**src/rtl/ctrl_pkg.sv**
```systemverilog
// Shared encodings for the control unit: FSM states, instruction classes,
// stack sub-ops, datapath select codes and the registered strobe bundle.
package ctrl_pkg;

    typedef enum logic [1:0] {
        StFetch  = 2'b00,
        StDecode = 2'b01,
        StExec   = 2'b10,
        StHalt   = 2'b11
    } state_e;

    // Instruction class, isr[15:14] (isr[15] = 1 is always a branch)
    localparam logic [1:0] CLS_ALU = 2'b00;
    localparam logic [1:0] CLS_STK = 2'b01;

    // Stack/control sub-ops, isr[13:11]
    localparam logic [2:0] SOP_PUSH  = 3'd0;
    localparam logic [2:0] SOP_POP   = 3'd1;
    localparam logic [2:0] SOP_PUSHI = 3'd2;
    localparam logic [2:0] SOP_RET   = 3'd3;
    localparam logic [2:0] SOP_HALT  = 3'd4;

    // Stack-pointer operation
    localparam logic [1:0] SPI_HOLD = 2'd0;
    localparam logic [1:0] SPI_INC  = 2'd1;
    localparam logic [1:0] SPI_DEC  = 2'd2;

    // Memory-input select
    localparam logic [1:0] MEMIN_X   = 2'd0;
    localparam logic [1:0] MEMIN_PC1 = 2'd1;
    localparam logic [1:0] MEMIN_IMM = 2'd2;

    typedef struct packed {
        logic       regw;
        logic       memw;
        logic [1:0] memin;
        logic       sflag;
        logic [1:0] spi;
        logic       pcin;
        logic       pci;
        logic       pc_en;
    } strobes_t;

    localparam strobes_t STROBES_IDLE = '{
        regw:  1'b0,
        memw:  1'b0,
        memin: MEMIN_X,
        sflag: 1'b0,
        spi:   SPI_HOLD,
        pcin:  1'b1,
        pci:   1'b0,
        pc_en: 1'b0
    };

endpackage

```
**src/rtl/ctrl_decode.sv**
```systemverilog
// Combinational instruction decoder: instruction register -> EXEC strobes.
module ctrl_decode
    import ctrl_pkg::*;
(
    input  logic [15:0] isr,
    output strobes_t    strobes,
    output logic        is_halt
);

    // Operand fields are consumed by the datapath, not here
    logic unused_isr;
    assign unused_isr = ^isr[10:0];

    // Map class and sub-op to the strobe bundle; PC advances unless HALT
    always_comb begin
        strobes       = STROBES_IDLE;
        strobes.pc_en = 1'b1;
        is_halt       = 1'b0;
        if (isr[15]) begin
            // Branch condition is resolved in the datapath from isr[15:12]
            strobes.pcin = 1'b1;
            strobes.pci  = 1'b1;
        end else if (isr[15:14] == CLS_ALU) begin
            if (isr[13:11] != 3'b000) begin
                strobes.regw  = 1'b1;
                strobes.sflag = 1'b1;
            end
        end else if (isr[15:14] == CLS_STK) begin
            case (isr[13:11])
                SOP_PUSH: begin
                    strobes.memw  = 1'b1;
                    strobes.memin = MEMIN_X;
                    strobes.spi   = SPI_DEC;
                end
                SOP_POP: begin
                    strobes.regw = 1'b1;
                    strobes.spi  = SPI_INC;
                end
                SOP_PUSHI: begin
                    strobes.memw  = 1'b1;
                    strobes.memin = MEMIN_IMM;
                    strobes.spi   = SPI_DEC;
                end
                SOP_RET: begin
                    strobes.pcin = 1'b0;
                    strobes.spi  = SPI_INC;
                end
                SOP_HALT: begin
                    strobes.pc_en = 1'b0;
                    is_halt       = 1'b1;
                end
                default: ;
            endcase
        end
    end

endmodule

```
**src/rtl/ctrl_unit.sv**
```systemverilog
// Multi-cycle control unit: fetch over req/ack, decode, one EXEC cycle of
// datapath strobes, with fetch timeout, halt state and retired counter.
module ctrl_unit
    import ctrl_pkg::*;
#(
    parameter int unsigned TIMEOUT  = 255,
    parameter int unsigned ICOUNT_W = 16
) (
    input  logic                clk,
    input  logic                reset,
    input  logic                imem_ack,
    input  logic [15:0]         imem_data,
    output logic                imem_req,
    output logic [15:0]         isr,
    output logic                regw,
    output logic                memw,
    output logic [1:0]          memin,
    output logic                sflag,
    output logic [1:0]          spi,
    output logic                pcin,
    output logic                pci,
    output logic                pc_en,
    output logic                halted,
    output logic                fault,
    output logic [ICOUNT_W-1:0] icount
);

    state_e                state_q, state_d;
    logic                  run_q;
    logic [15:0]           isr_q, isr_d;
    strobes_t              dec_q, dec_d;
    logic                  dec_halt_q, dec_halt_d;
    logic [ICOUNT_W-1:0]   icount_q, icount_d;
    logic                  fault_q, fault_d;
    logic [31:0]           tmo_q, tmo_d;
    strobes_t              dec_strobes;
    logic                  dec_is_halt;
    strobes_t              out;

    ctrl_decode u_decode (
        .isr     (isr_q),
        .strobes (dec_strobes),
        .is_halt (dec_is_halt)
    );

    // Keeps the request low while reset is held; fetch starts on the first clock after
    always_ff @(posedge clk or negedge reset) begin
        if (!reset) begin
            run_q <= 1'b0;
        end else begin
            run_q <= 1'b1;
        end
    end

    // State, instruction register, registered decode and counters
    always_ff @(posedge clk or negedge reset) begin
        if (!reset) begin
            state_q    <= StFetch;
            isr_q      <= 16'h0000;
            dec_q      <= STROBES_IDLE;
            dec_halt_q <= 1'b0;
            icount_q   <= '0;
            fault_q    <= 1'b0;
            tmo_q      <= 32'd0;
        end else begin
            state_q    <= state_d;
            isr_q      <= isr_d;
            dec_q      <= dec_d;
            dec_halt_q <= dec_halt_d;
            icount_q   <= icount_d;
            fault_q    <= fault_d;
            tmo_q      <= tmo_d;
        end
    end

    // Next-state logic: handshake, timeout, decode capture, retire
    always_comb begin
        state_d    = state_q;
        isr_d      = isr_q;
        dec_d      = dec_q;
        dec_halt_d = dec_halt_q;
        icount_d   = icount_q;
        fault_d    = fault_q;
        tmo_d      = tmo_q;
        case (state_q)
            StFetch: begin
                if (run_q) begin
                    if (imem_ack) begin
                        isr_d   = imem_data;
                        tmo_d   = 32'd0;
                        state_d = StDecode;
                    end else if (TIMEOUT != 0) begin
                        tmo_d = tmo_q + 32'd1;
                        if (tmo_d == TIMEOUT) begin
                            fault_d = 1'b1;
                            state_d = StHalt;
                        end
                    end
                end
            end
            StDecode: begin
                dec_d      = dec_strobes;
                dec_halt_d = dec_is_halt;
                state_d    = StExec;
            end
            StExec: begin
                icount_d = icount_q + ICOUNT_W'(1);
                state_d  = dec_halt_q ? StHalt : StFetch;
            end
            StHalt: ;
        endcase
    end

    // Outputs: strobes only in EXEC, request only in an active FETCH
    always_comb begin
        out      = STROBES_IDLE;
        imem_req = (state_q == StFetch) && run_q;
        halted   = (state_q == StHalt);
        if (state_q == StExec) begin
            out = dec_q;
        end
    end

    assign regw   = out.regw;
    assign memw   = out.memw;
    assign memin  = out.memin;
    assign sflag  = out.sflag;
    assign spi    = out.spi;
    assign pcin   = out.pcin;
    assign pci    = out.pci;
    assign pc_en  = out.pc_en;
    assign isr    = isr_q;
    assign fault  = fault_q;
    assign icount = icount_q;

endmodule

```
**config.mk**
```make
export PLATFORM = ihp-sg13g2
export DESIGN_NAME = ctrl_unit
export DESIGN_NICKNAME = d
export VERILOG_FILES = /design/src/rtl/ctrl_pkg.sv /design/src/rtl/ctrl_decode.sv /design/src/rtl/ctrl_unit.sv
export SDC_FILE = /design/constraint.sdc
export NUM_CORES = 1
export LEC_CHECK = 0
export BUFFER_PORTS_ARGS = -buffer_cell sg13g2_buf_4
export CORE_UTILIZATION = 55
export CTS_BUF_LIST = sg13g2_buf_8
export DETAILED_ROUTE_END_ITERATION = 6
export HOLD_SLACK_MARGIN = 0.03
export PLACE_DENSITY = 0.91
export SLEW_MARGIN = 0
export SYNTH_ARGS = -nofsm -noshare
export SYNTH_HDL_FRONTEND = slang
export SYNTH_SLANG_ARGS = --single-unit
```
**constraint.sdc**
```tcl
create_clock -name clk -period 3.49 [get_ports clk]
set_input_delay 0.698 -clock clk [delete_from_list [all_inputs] [get_ports clk]]
set_output_delay 0.698 -clock clk [all_outputs]
set_load 0.02 [all_outputs]
```
==> Word level (Yosys, flattened, before mapping) <==
Index checks and enable logic that the tools add are counted.
{ "totals": {"ff_bits": 79, "elab_cells": 70, "in_bits": 19, "out_inout_bits": 45} }
{ "classes": {"add_sub_neg": 2, "n_eq_ne": 11, "mux": 29, "reduce_logical": 12, "bitwise_logic": 1} }
{ "ops": {"columns": ["op", "n"], "rows": [
  ["$add A32 B1 Y32 const B", 1],
  ["$eq A32 B8 Y1 const B", 1],
  ["$mux W32", 1],
  ["$add A16 B1 Y16 const B", 1],
  ["$mux W1", 15],
  ["$mux W10", 1],
  ["$mux W3", 3],
  ["$mux W2", 4],
  ["$mux W7", 1],
  ["$eq A3 B2 Y1 const B", 2],
  ["$pmux W2 S3", 1],
  ["$pmux W3 S2", 1],
  ["$reduce_and A3 Y1", 2],
  ["$reduce_bool A3 Y1", 2],
  ["$eq A2 B1 Y1 const B", 2],
  ["$eq A2 B2 Y1 const B", 2],
  ["$logic_not A2 Y1", 2],
  ["$mux W4", 1],
  ["$pmux W2 S2", 1],
  ["$reduce_and A4 Y1", 1],
  ["$reduce_or A2 Y1", 2],
  ["$eq A3 B1 Y1 const B", 1],
  ["$eq A3 B3 Y1 const B", 1],
  ["$logic_not A3 Y1", 1],
  ["other kinds (5)", 5]
]} }

==> Logic depth before layout (Yosys ltp) <==
Gate-level depths: netlist (run 1).
{ "logic_depth": {"word_depth": 6, "depth_mapped": 8, "mapped_depth_nobuf": 6} }

==> By module <==
A second synthesis (run 1) with hierarchy kept.
{ "hier_totals": {"hier_cells": 403, "area_unflattened_um2": 7241.1} }
{ "modules_own_cells": {"columns": ["mod", "n_inst", "seq_area_each_um2", "area_per_inst_um2", "cells_per_inst"], "rows": [
  ["ctrl_unit", 1, 3870.1, 7061.5, 384],
  ["ctrl_decode", 1, 0.0, 179.6, 19]
]} }

==> Least setup slack after synthesis (run 1) <==
OpenSTA, ideal clock, no wires.
{ "synth_timing": {"path_kind": "input-to-reg", "start": "input port imem_ack", "end": "register isr_q[12] (netlist: isr[12])", "n_path_buf": 2, "path_stages": 5, "slack_ns": 1.641, "setup_time_ns": 0.123, "arrival_time_ns": 1.726, "t_required_ns": 3.367, "cell_sequence": "buf_1 -> inv_1 -> nor2_1 -> buf_1 -> mux2_1"} }
{ "synth_via": {"elab_chain_cells": 1} }
{ "synth_rtl": {"columns": ["item", "line_no", "rtl"], "rows": [
  ["from (decl)", "ctrl_unit.sv:11", "input logic imem_ack,"],
  ["$reduce_and A3 Y1 (no line)", null, null],
  ["to (signal assigned)", "ctrl_unit.sv:67", "isr_q <= isr_d;"],
  ["to (decl)", "ctrl_unit.sv:30", "logic [15:0] isr_q, isr_d;"]
]} }
Every way passes these cells.
A chain may end at the register's enable or synchronous reset.

==> Final worst setup path (run 1) <==
{ "layout_timing": {"start": "register tmo_q[1]", "end": "register tmo_q[23]"} }
{ "layout_via": {"elab_chain_cells": 2} }
{ "layout_rtl": {"columns": ["item", "line_no", "rtl"], "rows": [
  ["from (decl)", "ctrl_unit.sv:35", "logic [31:0] tmo_q, tmo_d;"],
  ["from (signal assigned)", "ctrl_unit.sv:72", "tmo_q <= tmo_d;"],
  ["$add A32 B1 Y32", "ctrl_unit.sv:93", "tmo_d = tmo_q + 32'd1;"],
  ["$mux W32", "ctrl_unit.sv:88", "if (imem_ack) begin"]
]} }
Every way passes these cells.

==> flow_metrics.py, run 1 <==
metrics = {
    "timing": {
        "finalSetupViolations": 0,
        "hold_viol": 0,
        "max_slew_margin_pct": 82.22,
        "fanout_violations": 1,
        "post-route-min-period_ns": 1.872,
        "rsz0062_at_grt": "false",
        "post-route-period-util_pct": 53.63,
        "tightest_slew_ns": 0.4459,
        "final_max_slew_viol_count": 0,
        "clock-skew-final_ns": 0.003721,
        "setup_tns_ns": 0,
        "max_clock_freq_mhz": 534.3,
    },
    "clock_tree": {
        "clk_path_buf_depth": 2,
        "hold_buffers": 0,
        "h-tree-depth": 4,
        "cts_buffers": 17,
        "path_clk_slew_ns": 0.03,
        "clock_latency_ns": 0.23,
        "cts_root_buffer": "buf_8",
        "tritoncts": "built",
        "clock-sinks": 77,
        "cts_setup_buffers": 0,
        "cts_resized": 0,
    },
    "setup_path": {
        "worstPathArrival_ns": 1.98,
        "worstSetupStartpointType": "register",
        "worst-setup-path-type": "reg -> reg",
        "worst-path-max-fanout": 8,
        "crit_path_end_kind": "register",
        "cp.required_ns": 3.60,
    },
    "cells_and_area": {
        "multiInputGateArea_um2": 2899,
        "nNetsFinal": 498,
        "regArea_um2": 3772,
        "area_delta_synth_final_pct": 19.97,
        "final_cell_mix": "77 x dfrbpq_1, 62 x buf_4, 42 x o21ai_1",
        "final_common_cell": "dfrbpq_1",
        "diodes": 0,
        "fill_cells": 556,
        "drive_gt1_share_pct": 16.67,
    },
    "yosys": {
        "synth_top_area_share_pct": 54.41,
        "synth_top_area_cell": "dfrbpq_1",
        "syn_nets": 403,
        "synth-simple-area-share_pct": 20.96,
        "syn_area_um2": 6933,
        "syn_avg_cell_area_um2": 18.05,
        "synth_compound_area_share_pct": 11.75,
        "synth_mux_area_share_pct": 5.758,
        "synth_cells": 384,
        "synth.top_cells.by_area": "dfrbpq_1 54%, mux2_1 5.8%, o21ai_1 5.5%",
        "synth_cell_types": 31,
        "synth_comb_area_leader": "simple AND/OR/NAND/NOR gates",
        "seq_area_frac_synth_pct": 54.41,
        "ys_ff_latch": 77,
        "yosys.area_share.xor_xnor_pct": 3.350,
        "yosysWarnings": 1,
    },
    "drt": {
        "drc": 0,
        "post_drt_wl_per_cell_um": 27.51,
        "dr.pass1.iters": 4,
        "metal3_length_um": 5192,
        "wl_metal4_um": 658,
        "wl_metal2_um": 7354,
        "via_count": 3258,
        "drt-total-wl_um": 13200,
        "ant_nets": 0,
        "post_drt_via_cell_ratio": 6.788,
        "drt-initial-drc-count": 200,
    },
    "floorplan": {
        "core_area_um2": 12260,
        "placementRows": 29,
        "die_area_um2": 21690,
        "tap-cell-count": 0,
        "die_x_um": 147.3,
        "die_h_um": 147.3,
        "io_pins": 64,
        "initial_core_util_pct": 56.55,
    },
    "global_routing": {
        "grt_pass1_vias": 3195,
        "grt_max_degree": 17,
        "grt_pass1_wl_um": 21120,
        "grt.total_usage_pct": 8.603,
        "antenna_found_initial": 0,
        "grt_overflow_total": 0,
    },
    "place": {
        "place_congestion": 0.5068,
        "port_buffers": 62,
        "place_hpwl_um": 9790,
    },
    "pwr": {
        "ir_drop_mv": 2.877,
        "power_density_nw_per_um2": 324.2,
        "power_mw": 2.696,
        "power_leakage_nw": 309.6,
    },
    "worst_hold_path": {
        "hold_path.class": "reg -> reg",
    },
    "flow_run": {
        "max-cap-violations": 0,
    },
    "run_status": {
        "status": "finished with violations",
        "violations": "max-fanout violations",
    },
}
## routing by layer
layer	GRT usage, %	share of wire, %
Metal2	23.34	56
Metal3	12.01	39
Metal4	0.5111	5.0
Metal5	0	0
## where the power goes
group	internal [mW]	switching, mW
Combinational	0.265	0.240
Sequential	1.47	0.138
Clock	0.356	0.228
Total	2.09	0.606
## worst max-delay path: stages, from the launching register on
cell and delay, ns:
dfrbpq_1 0.26, nand4_1 0.36, nor4_2 0.43, buf_1 0.25
nand4_1 0.21, nor4_1 0.14, a21o_1 0.10
## metrics by stage
step	cells	util, %	hold slack (ns)	worst slack, ns	cell area, um^2
final	480	67.84	0.2843	1.618	8317
after global routing	480	67.84	0.3003	1.445	8317
after CTS	480	67.84	0.2927	1.598	8317
after detailed placement	460	64.44	0.2848	1.662	7900
after global placement	460	64.44	0.2737	1.733	7900
after floorplan	384	-	0.2713	1.641	6933
## cell type report
class,instances,share of cell area [%]
sequential,77,45.35
multi-input combinational,272,34.86
timing repair buffer,94,13.61
clock buffer,17,4.821
inverter,15,0.9817
clock inverter,3,0.1963
tie,2,0.1745
## logic make-up after synthesis
kind of cell              after synthesis
AOI/OAI and AO/OA                      80
DFF                                    77
xor gates and xnor gates               16
buffers and inverters                  33
and+or+nand+nor                       154
other                                   2
muxes                                  22
## state kept, by name, summed over array words and instances (netlist names)
name and flops:
isr 16, state_q 2, fault 1, tmo_q 32, dec_q 8, dec_halt_q 1
icount 16, run_q 1
## cell usage after synthesis
| cell | count |
|---|---|
| buf_8 | 2 |
| buf_2 | 1 |
| or2_1 | 4 |
| nor4_1 | 13 |
| nor2b_1 | 8 |
| buf_1 | 15 |
| tielo | 1 |
| nand3b_1 | 3 |
| a22oi_1 | 2 |
| a221oi_1 | 1 |
| a21oi_1 | 13 |
| nor2_1 | 16 |
| dfrbpq_1 | 77 |
| o21ai_1 | 42 |
| xor2_1 | 3 |
| nor4_2 | 1 |
| mux2_1 | 22 |
| inv_1 | 15 |
| nor3_1 | 12 |
| and2_1 | 15 |
| nand3_1 | 30 |
| and4_1 | 1 |
| or3_1 | 3 |
| nand2_1 | 21 |
| nand4_1 | 17 |
| and3_1 | 5 |
| or4_1 | 2 |
| a21o_1 | 22 |
| tiehi | 1 |
| nand2b_1 | 3 |
| xnor2_1 | 13 |
## final timing paths
| kind | to | slack [ns] | depth (start not counted) | startpoint |
|---|---|---|---|---|
| setup reg to reg | tmo_q[23] | 1.62 | 6 | tmo_q[1] |
| hold reg to reg | icount[15] | 0.28 | 1 | icount[15] |
| hold / removal | icount[15] | 0.28 | 1 | icount[15] |
| max in group asynchronous | tmo_q[13] | 2.06 | 4 | reset |
| min in group asynchronous | icount[6] | 0.67 | 1 | reset |
| setup / recovery | tmo_q[23] | 1.62 | 6 | tmo_q[1] |
No activity file was read; power rests on OpenSTA's default activity.
==> run 2, diff against run 1 <==
--- a/config.mk
+++ b/config.mk
@@ -5,12 +5,13 @@
 export SDC_FILE = /design/constraint.sdc
 export NUM_CORES = 1
 export LEC_CHECK = 0
+export ABC_AREA = 1
 export BUFFER_PORTS_ARGS = -buffer_cell sg13g2_buf_4
-export CORE_UTILIZATION = 55
+export CORE_UTILIZATION = 52
 export CTS_BUF_LIST = sg13g2_buf_8
 export DETAILED_ROUTE_END_ITERATION = 6
 export HOLD_SLACK_MARGIN = 0.03
-export PLACE_DENSITY = 0.91
+export PLACE_DENSITY = 0.9
 export SLEW_MARGIN = 0
 export SYNTH_ARGS = -nofsm -noshare
 export SYNTH_HDL_FRONTEND = slang
==> constraint.sdc (replaced) <==
create_clock -name clk -period 1.6 [get_ports clk]
set_input_delay 0.32 -clock clk [delete_from_list [all_inputs] [get_ports clk]]
set_output_delay 0.32 -clock clk [all_outputs]
set_load 0.02 [all_outputs]
==> run 2 against run 1 <==
Effect of this change: the flow finishes with violations (max-fanout violations, negative setup slack); cell count rose by 23%; utilization increased by 4.8 points; first-iteration DRC count up 35%; fmax fell by 25%; global-route usage up 0.078 points; worst setup slack worse by 2.5 ns; largest power group unchanged; register-to-register slack got worse by 2.5 ns; sequential power increased by 53%; sequential cell count unchanged; design area is 7.6% higher; area after synthesis is 4.7% lower; die area rose by 0.60%.
==> flow_metrics.py, run 2 <==
metrics = {
    "drt": {
        "wl_metal4_um": 985,
        "drt-total-wl_um": 14200,
        "via_count": 3433,
        "drc": 0,
        "metal3_length_um": 5683,
        "ant_nets": 0,
        "post_drt_via_cell_ratio": 5.799,
        "drt-initial-drc-count": 269,
        "dr.pass1.iters": 4,
        "post_drt_wl_per_cell_um": 23.98,
        "wl_metal2_um": 7504,
    },
    "yosys": {
        "synth.most_common_cell": "dfrbpq_1",
        "syn_avg_cell_area_um2": 16.77,
        "ys_ff_latch": 77,
        "syn_area_um2": 6606,
        "synth_cells": 394,
        "yosysWarnings": 1,
        "synth_cell_types": 23,
        "synth_top_area_share_pct": 57.10,
        "synth_top_area_cell": "dfrbpq_1",
        "syn_nets": 413,
        "synthTopCellsByCount": "77 x dfrbpq_1, 68 x nand2_1, 48 x inv_1",
        "synth.top_cells.by_area": "dfrbpq_1 57%, nand2_1 7.5%, o21ai_1 5.2%",
        "synthFlopType": "dfrbpq_1",
        "seq_area_frac_synth_pct": 57.10,
    },
    "floorplan": {
        "tap-cell-count": 0,
        "placementRows": 29,
        "die_h_um": 147.7,
        "die_x_um": 147.7,
        "core_area_um2": 12310,
        "die_area_um2": 21820,
        "initial_core_util_pct": 53.65,
        "io_pins": 64,
    },
    "timing": {
        "timing.hold.ws_ns": 0.2729,
        "post-route-min-period_ns": 2.503,
        "clock-skew-final_ns": 0.005346,
        "post-route-period-util_pct": 156.4,
        "layout_setup_ws_ns": -0.9025,
        "finalSetupViolations": 20,
        "tightest_slew_ns": 0.2524,
        "max_clock_freq_mhz": 399.6,
        "max_slew_margin_pct": 89.93,
        "fanout_violations": 1,
        "final_max_slew_viol_count": 0,
        "rsz0062_at_grt": "true",
        "hold_viol": 0,
    },
    "clock_tree": {
        "cts_root_buffer": "buf_8",
        "h-tree-depth": 4,
        "clk_path_buf_depth": 2,
        "path_clk_slew_ns": 0.03,
        "cts_buffers": 17,
        "clock_latency_ns": 0.22,
        "clock-sinks": 77,
        "tritoncts": "built",
    },
    "cells_and_area": {
        "top_register": "tmo_q",
        "area_delta_synth_final_pct": 35.46,
        "drive_gt1_share_pct": 25.17,
        "final_common_cell": "buf_1",
        "final_cell_mix": "109 x buf_1, 73 x dfrbpq_1, 62 x buf_4",
        "nNetsFinal": 610,
        "finalNonFillerCells": 592,
        "largest_register_ff_count": 32,
        "final_area_um2": 8949,
        "fin_util_pct": 72.68,
        "diodes": 0,
    },
    "worst_hold_path": {
        "hold_path.class": "in -> reg",
    },
    "global_routing": {
        "grt_overflow_total": 0,
        "antenna_found_initial": 0,
        "grt.total_usage_pct": 8.681,
        "grt_pass1_wl_um": 21460,
        "grt_pass1_vias": 3397,
        "grt_max_degree": 17,
    },
    "place": {
        "place_hpwl_um": 9784,
        "placed_cell_area_um2": 8161,
        "dp.cells": 545,
        "port_buffers": 62,
        "place_congestion": 0.5516,
    },
    "run_status": {
        "status": "finished with violations",
        "violations": "max-fanout violations, negative setup slack",
    },
    "pwr": {
        "power_leakage_nw": 295.1,
        "ir_drop_mv": 4.840,
        "power_density_nw_per_um2": 423.1,
    },
    "setup_path": {
        "crit_path_end_kind": "register",
        "worst-setup-path-type": "reg -> reg",
        "cp.required_ns": 1.70,
        "reg2reg_slack_ns": -0.90,
        "worstSetupStartpointType": "register",
        "worstPathArrival_ns": 2.60,
        "worst-path-max-fanout": 3,
    },
    "flow_run": {
        "max-cap-violations": 0,
    },
}
==> run 2: cell count changes in the layout (fill, tap and decap cells not counted), sizes merged, moves of 5 or more <==
cell,change
buf,+93
inv,+33
nand2,+53
mux2,-10
nor2,+21
a21o,-22
nand4,-10
xnor2,+8
xor2,+6
and3,-5
and2,-14
nand3,-10
nor4,-13
==> run 2: critical path, cell delays in order (launching register included) <==
cell and delay [ns]:
dfrbpq_1 0.20, nand2_1 0.08, inv_1 0.04, nand4_1 0.17
nor3_2 0.11, nand4_1 0.17, nor3_2 0.14, buf_1 0.10
buf_2 0.09, nand3_1 0.11, nor2_1 0.09, nand3_1 0.13
nor2_2 0.08, nand3_1 0.12, nand2b_1 0.09, nand3_1 0.09
nor2_1 0.07, nand3_1 0.12, nor3_2 0.12, nand2_2 0.08
nand2_2 0.04, nand3_1 0.08, nand2_1 0.05
==> run 2: layout make-up <==
type,instances,area (um^2)
multi-input combinational,258,2622
tie,2,14.52
clock buffer,17,401.0
clock inverter,3,16.33
fill,481,3364
inverter,48,264.9
timing repair buffer,187,1851
sequential,77,3779
==> run 2: logic make-up after synthesis <==
family | synth area share, %
and+or+nand+nor | 21.09
DFF | 57.10
buffers and inverters | 4.944
AOI/OAI and AO/OA | 6.756
xor gates and xnor gates | 6.592
muxes | 3.296
other | 0.2197
==> run 2: per-layer routing <==
| layer | global-route usage [%] | vias to the layer above | share of wire (%) |
|---|---|---|---|
| Metal1 | - | 1722 | - |
| Metal2 | 22.92 | 1545 | 53 |
| Metal3 | 12.86 | 164 | 40 |
| Metal4 | 0.1480 | 2 | 6.9 |
| Metal5 | 0 | - | 0.17 |
==> run 2: report_power, final <==
group | switching [mW] | internal (mW) | total [mW]
logic | 0.0317 | 0.0257 | 0.0575
registers | 0.000364 | 2.46 | 2.46
clock network | 0.488 | 0.777 | 1.27
total | 0.520 | 3.27 | 3.79
==> run 2: metrics by stage <==
stage | TNS (ns) | power (mW) | worst slack [ns]
after floorplan | -9.650 | 2.487 | -0.9429
after global placement | -4.756 | 2.539 | -0.5607
after detailed placement | -7.316 | 2.541 | -0.7637
after CTS | -7.717 | 3.796 | -0.8000
after global routing | -13.24 | 3.874 | -1.132
final | -9.650 | 3.786 | -0.9025
==> run 2: final timing paths <==
kind,startpoint,cells past startpoint,end
worst min register to register,icount[15],1,icount[15]
min in group asynchronous,reset,2,dec_q[0]
worst max register to register,tmo_q[7],22,state_q[0]
worst min-delay path,imem_data[14],3,isr[14]
max in group asynchronous,reset,3,tmo_q[7]
worst max-delay path,tmo_q[7],22,state_q[0]
==> run 2: what timing repair did <==
| action | in CTS | in global routing |
|---|---|---|
| setup buffers | 11 | 26 |
| pin swaps | 2 | 12 |
| endpoints found under the hold margin | 0 | 0 |
| endpoints found under the setup margin | 22 | 25 |
| gates resized for setup | 19 | 34 |
| hold buffers | 0 | 0 |
==> run 3, diff against run 2 <==
--- a/config.mk
+++ b/config.mk
@@ -7,6 +7,8 @@
 export LEC_CHECK = 0
 export ABC_AREA = 1
 export BUFFER_PORTS_ARGS = -buffer_cell sg13g2_buf_4
+export CORE_ASPECT_RATIO = 0.9
+export CORE_MARGIN = 24
 export CORE_UTILIZATION = 52
 export CTS_BUF_LIST = sg13g2_buf_8
 export DETAILED_ROUTE_END_ITERATION = 6
==> run 3 against run 2 <==
Effect of this change: the run still ends with max-fanout violations, negative setup slack unresolved; power is 2.3% higher; clock skew down 0.0011 ns; fmax is 2.4% lower; clock power is 6% higher; cell count up 6.1%; critical endpoint is now state_q[1]; largest cell class unchanged.
==> flow_metrics.py, run 3 (synthesis gave the netlist of run 2 again) <==
metrics = {
    "floorplan": {
        "io_pins": 64,
        "die_h_um": 154.9,
        "die_x_um": 166.8,
        "initial_core_util_pct": 54.60,
        "tap-cell-count": 0,
        "core_area_um2": 12100,
        "die_area_um2": 25840,
        "placementRows": 27,
    },
    "setup_path": {
        "crit_path_end_kind": "register",
        "r2r-end": "state_q[1]",
        "worstPathArrival_ns": 2.67,
        "reg2reg_slack_ns": -0.96,
        "rr_worst_depth": 20,
        "cp.required_ns": 1.71,
        "worst-path-max-fanout": 3,
        "worstSetupStartpointType": "register",
        "startpoint": "tmo_q[1]",
        "worst-setup-path-type": "reg -> reg",
        "r2r_start": "tmo_q[1]",
        "crit_path_end": "state_q[1]",
    },
    "clock_tree": {
        "path_clk_slew_ns": 0.03,
        "h-tree-depth": 4,
        "cts_root_buffer": "buf_8",
        "clock_latency_ns": 0.23,
        "cts_buffers": 17,
        "clk_path_buf_depth": 2,
        "tritoncts": "built",
        "clock-sinks": 77,
        "hold_buffers": 0,
    },
    "pwr": {
        "ir_drop_mv": 8.916,
        "power_leakage_nw": 271.2,
        "power_mw": 3.875,
        "power_density_nw_per_um2": 420.5,
    },
    "global_routing": {
        "grt_max_degree": 17,
        "antenna_found_initial": 0,
        "grt.total_usage_pct": 7.451,
        "grt_pass1_wl_um": 22050,
        "grt_pass1_vias": 3419,
        "grt_overflow_total": 0,
    },
    "drt": {
        "dr.pass1.iters": 5,
        "drc": 0,
        "post_drt_wl_per_cell_um": 26.17,
        "metal3_length_um": 6651,
        "wl_metal4_um": 1860,
        "drt-initial-drc-count": 407,
        "via_count": 3780,
        "ant_nets": 0,
        "drt-total-wl_um": 16430,
        "wl_metal2_um": 7907,
        "post_drt_via_cell_ratio": 6.019,
    },
    "flow_run": {
        "max-cap-violations": 0,
    },
    "cells_and_area": {
        "final_common_cell": "buf_1",
        "diodes": 0,
        "final_cell_mix": "130 x buf_1, 73 x dfrbpq_1, 64 x buf_4",
        "largest_register_ff_count": 32,
        "regArea_um2": 3779,
        "nNetsFinal": 634,
        "fill_cells": 440,
        "fin_util_pct": 76.16,
        "finalNonFillerCells": 628,
        "top_register": "tmo_q",
        "final_area_um2": 9215,
        "drive_gt1_share_pct": 24.52,
        "area_delta_synth_final_pct": 39.49,
        "multiInputGateArea_um2": 2635,
    },
    "place": {
        "place_congestion": 0.5605,
        "place_hpwl_um": 10460,
        "port_buffers": 62,
        "placed_cell_area_um2": 8226,
        "post-place-ws_ns": -0.7663,
        "dp.cells": 552,
    },
    "run_status": {
        "violations": "max-fanout violations, negative setup slack",
        "status": "finished with violations",
    },
    "timing": {
        "layout_setup_ws_ns": -0.9639,
        "setup_tns_ns": -12.53,
        "final_max_slew_viol_count": 0,
        "post-route-min-period_ns": 2.564,
        "clock-skew-final_ns": 0.004256,
        "post-route-period-util_pct": 160.2,
        "fanout_violations": 1,
        "finalSetupViolations": 25,
        "max_clock_freq_mhz": 390.0,
        "rsz0062_at_grt": "true",
        "hold_viol": 0,
        "tightest_slew_ns": 0.3006,
        "max_slew_margin_pct": 88.01,
        "timing.hold.ws_ns": 0.2810,
    },
    "worst_hold_path": {
        "hold_path.class": "in -> reg",
    },
}
## run 3: changes by cell type in the layout (fill, tap and decap cells not counted), sizes merged
cell | previous run | this run
buf | 204 | 228
inv | 51 | 63
## run 3: area by class of cell
cell class	instances	area share [%]
Clock buffer	17	4.351
Clock inverter	15	0.8860
Inverter	48	2.855
Multi-Input combinational cell	258	28.59
Sequential cell	77	41.01
Tie cell	2	0.1575
Timing Repair Buffer	211	22.15
## run 3: critical path, cell delays in order (launching register included)
cell,delay [ns]
dfrbpq_2,0.19
nand2_2,0.08
nor2_2,0.10
nand4_1,0.16
nor3_2,0.16
nand4_1,0.17
nor3_2,0.11
nand4_1,0.18
nor3_2,0.13
nand4_1,0.15
buf_4,0.12
nor2_2,0.05
nand3_1,0.12
buf_1,0.11
xnor2_1,0.09
nand3_1,0.13
nor3_2,0.15
nand2_2,0.08
nand2_2,0.04
nand3_1,0.07
nand2_1,0.04
## run 3: per-layer routing
metal | track usage (%) | part of all wire [%]
Metal5 | 0 | 0.073
Metal4 | 0.1922 | 11
Metal3 | 11.50 | 40
Metal2 | 19.04 | 48
## run 3: worst min path at each step
| stage | endpoint | start | depth (start not counted) |
|---|---|---|---|
| after global placement | icount[15] | icount[15] | 1 |
| after global routing | isr[14] | imem_data[14] | 3 |
| after floorplan | dec_q[7] | dec_q[7] | 2 |
| after detailed placement | icount[8] | icount[8] | 1 |
| final | isr[14] | imem_data[14] | 3 |
| after CTS | isr[14] | imem_data[14] | 3 |
## run 3: timing repair
action                                  in CTS  in global routing
setup buffers                               16                 44
pin swaps                                    7                 17
endpoints found under the setup margin      22                 28
endpoints found under the hold margin        0                  0
gates resized for setup                     15                 41
## run 3: report_power, final
group | internal [mW] | total [mW] | switching (mW)
clock | 0.801 | 1.35 | 0.551
combinational | 0.0268 | 0.0603 | 0.0335
sequential | 2.46 | 2.46 | 0.000460
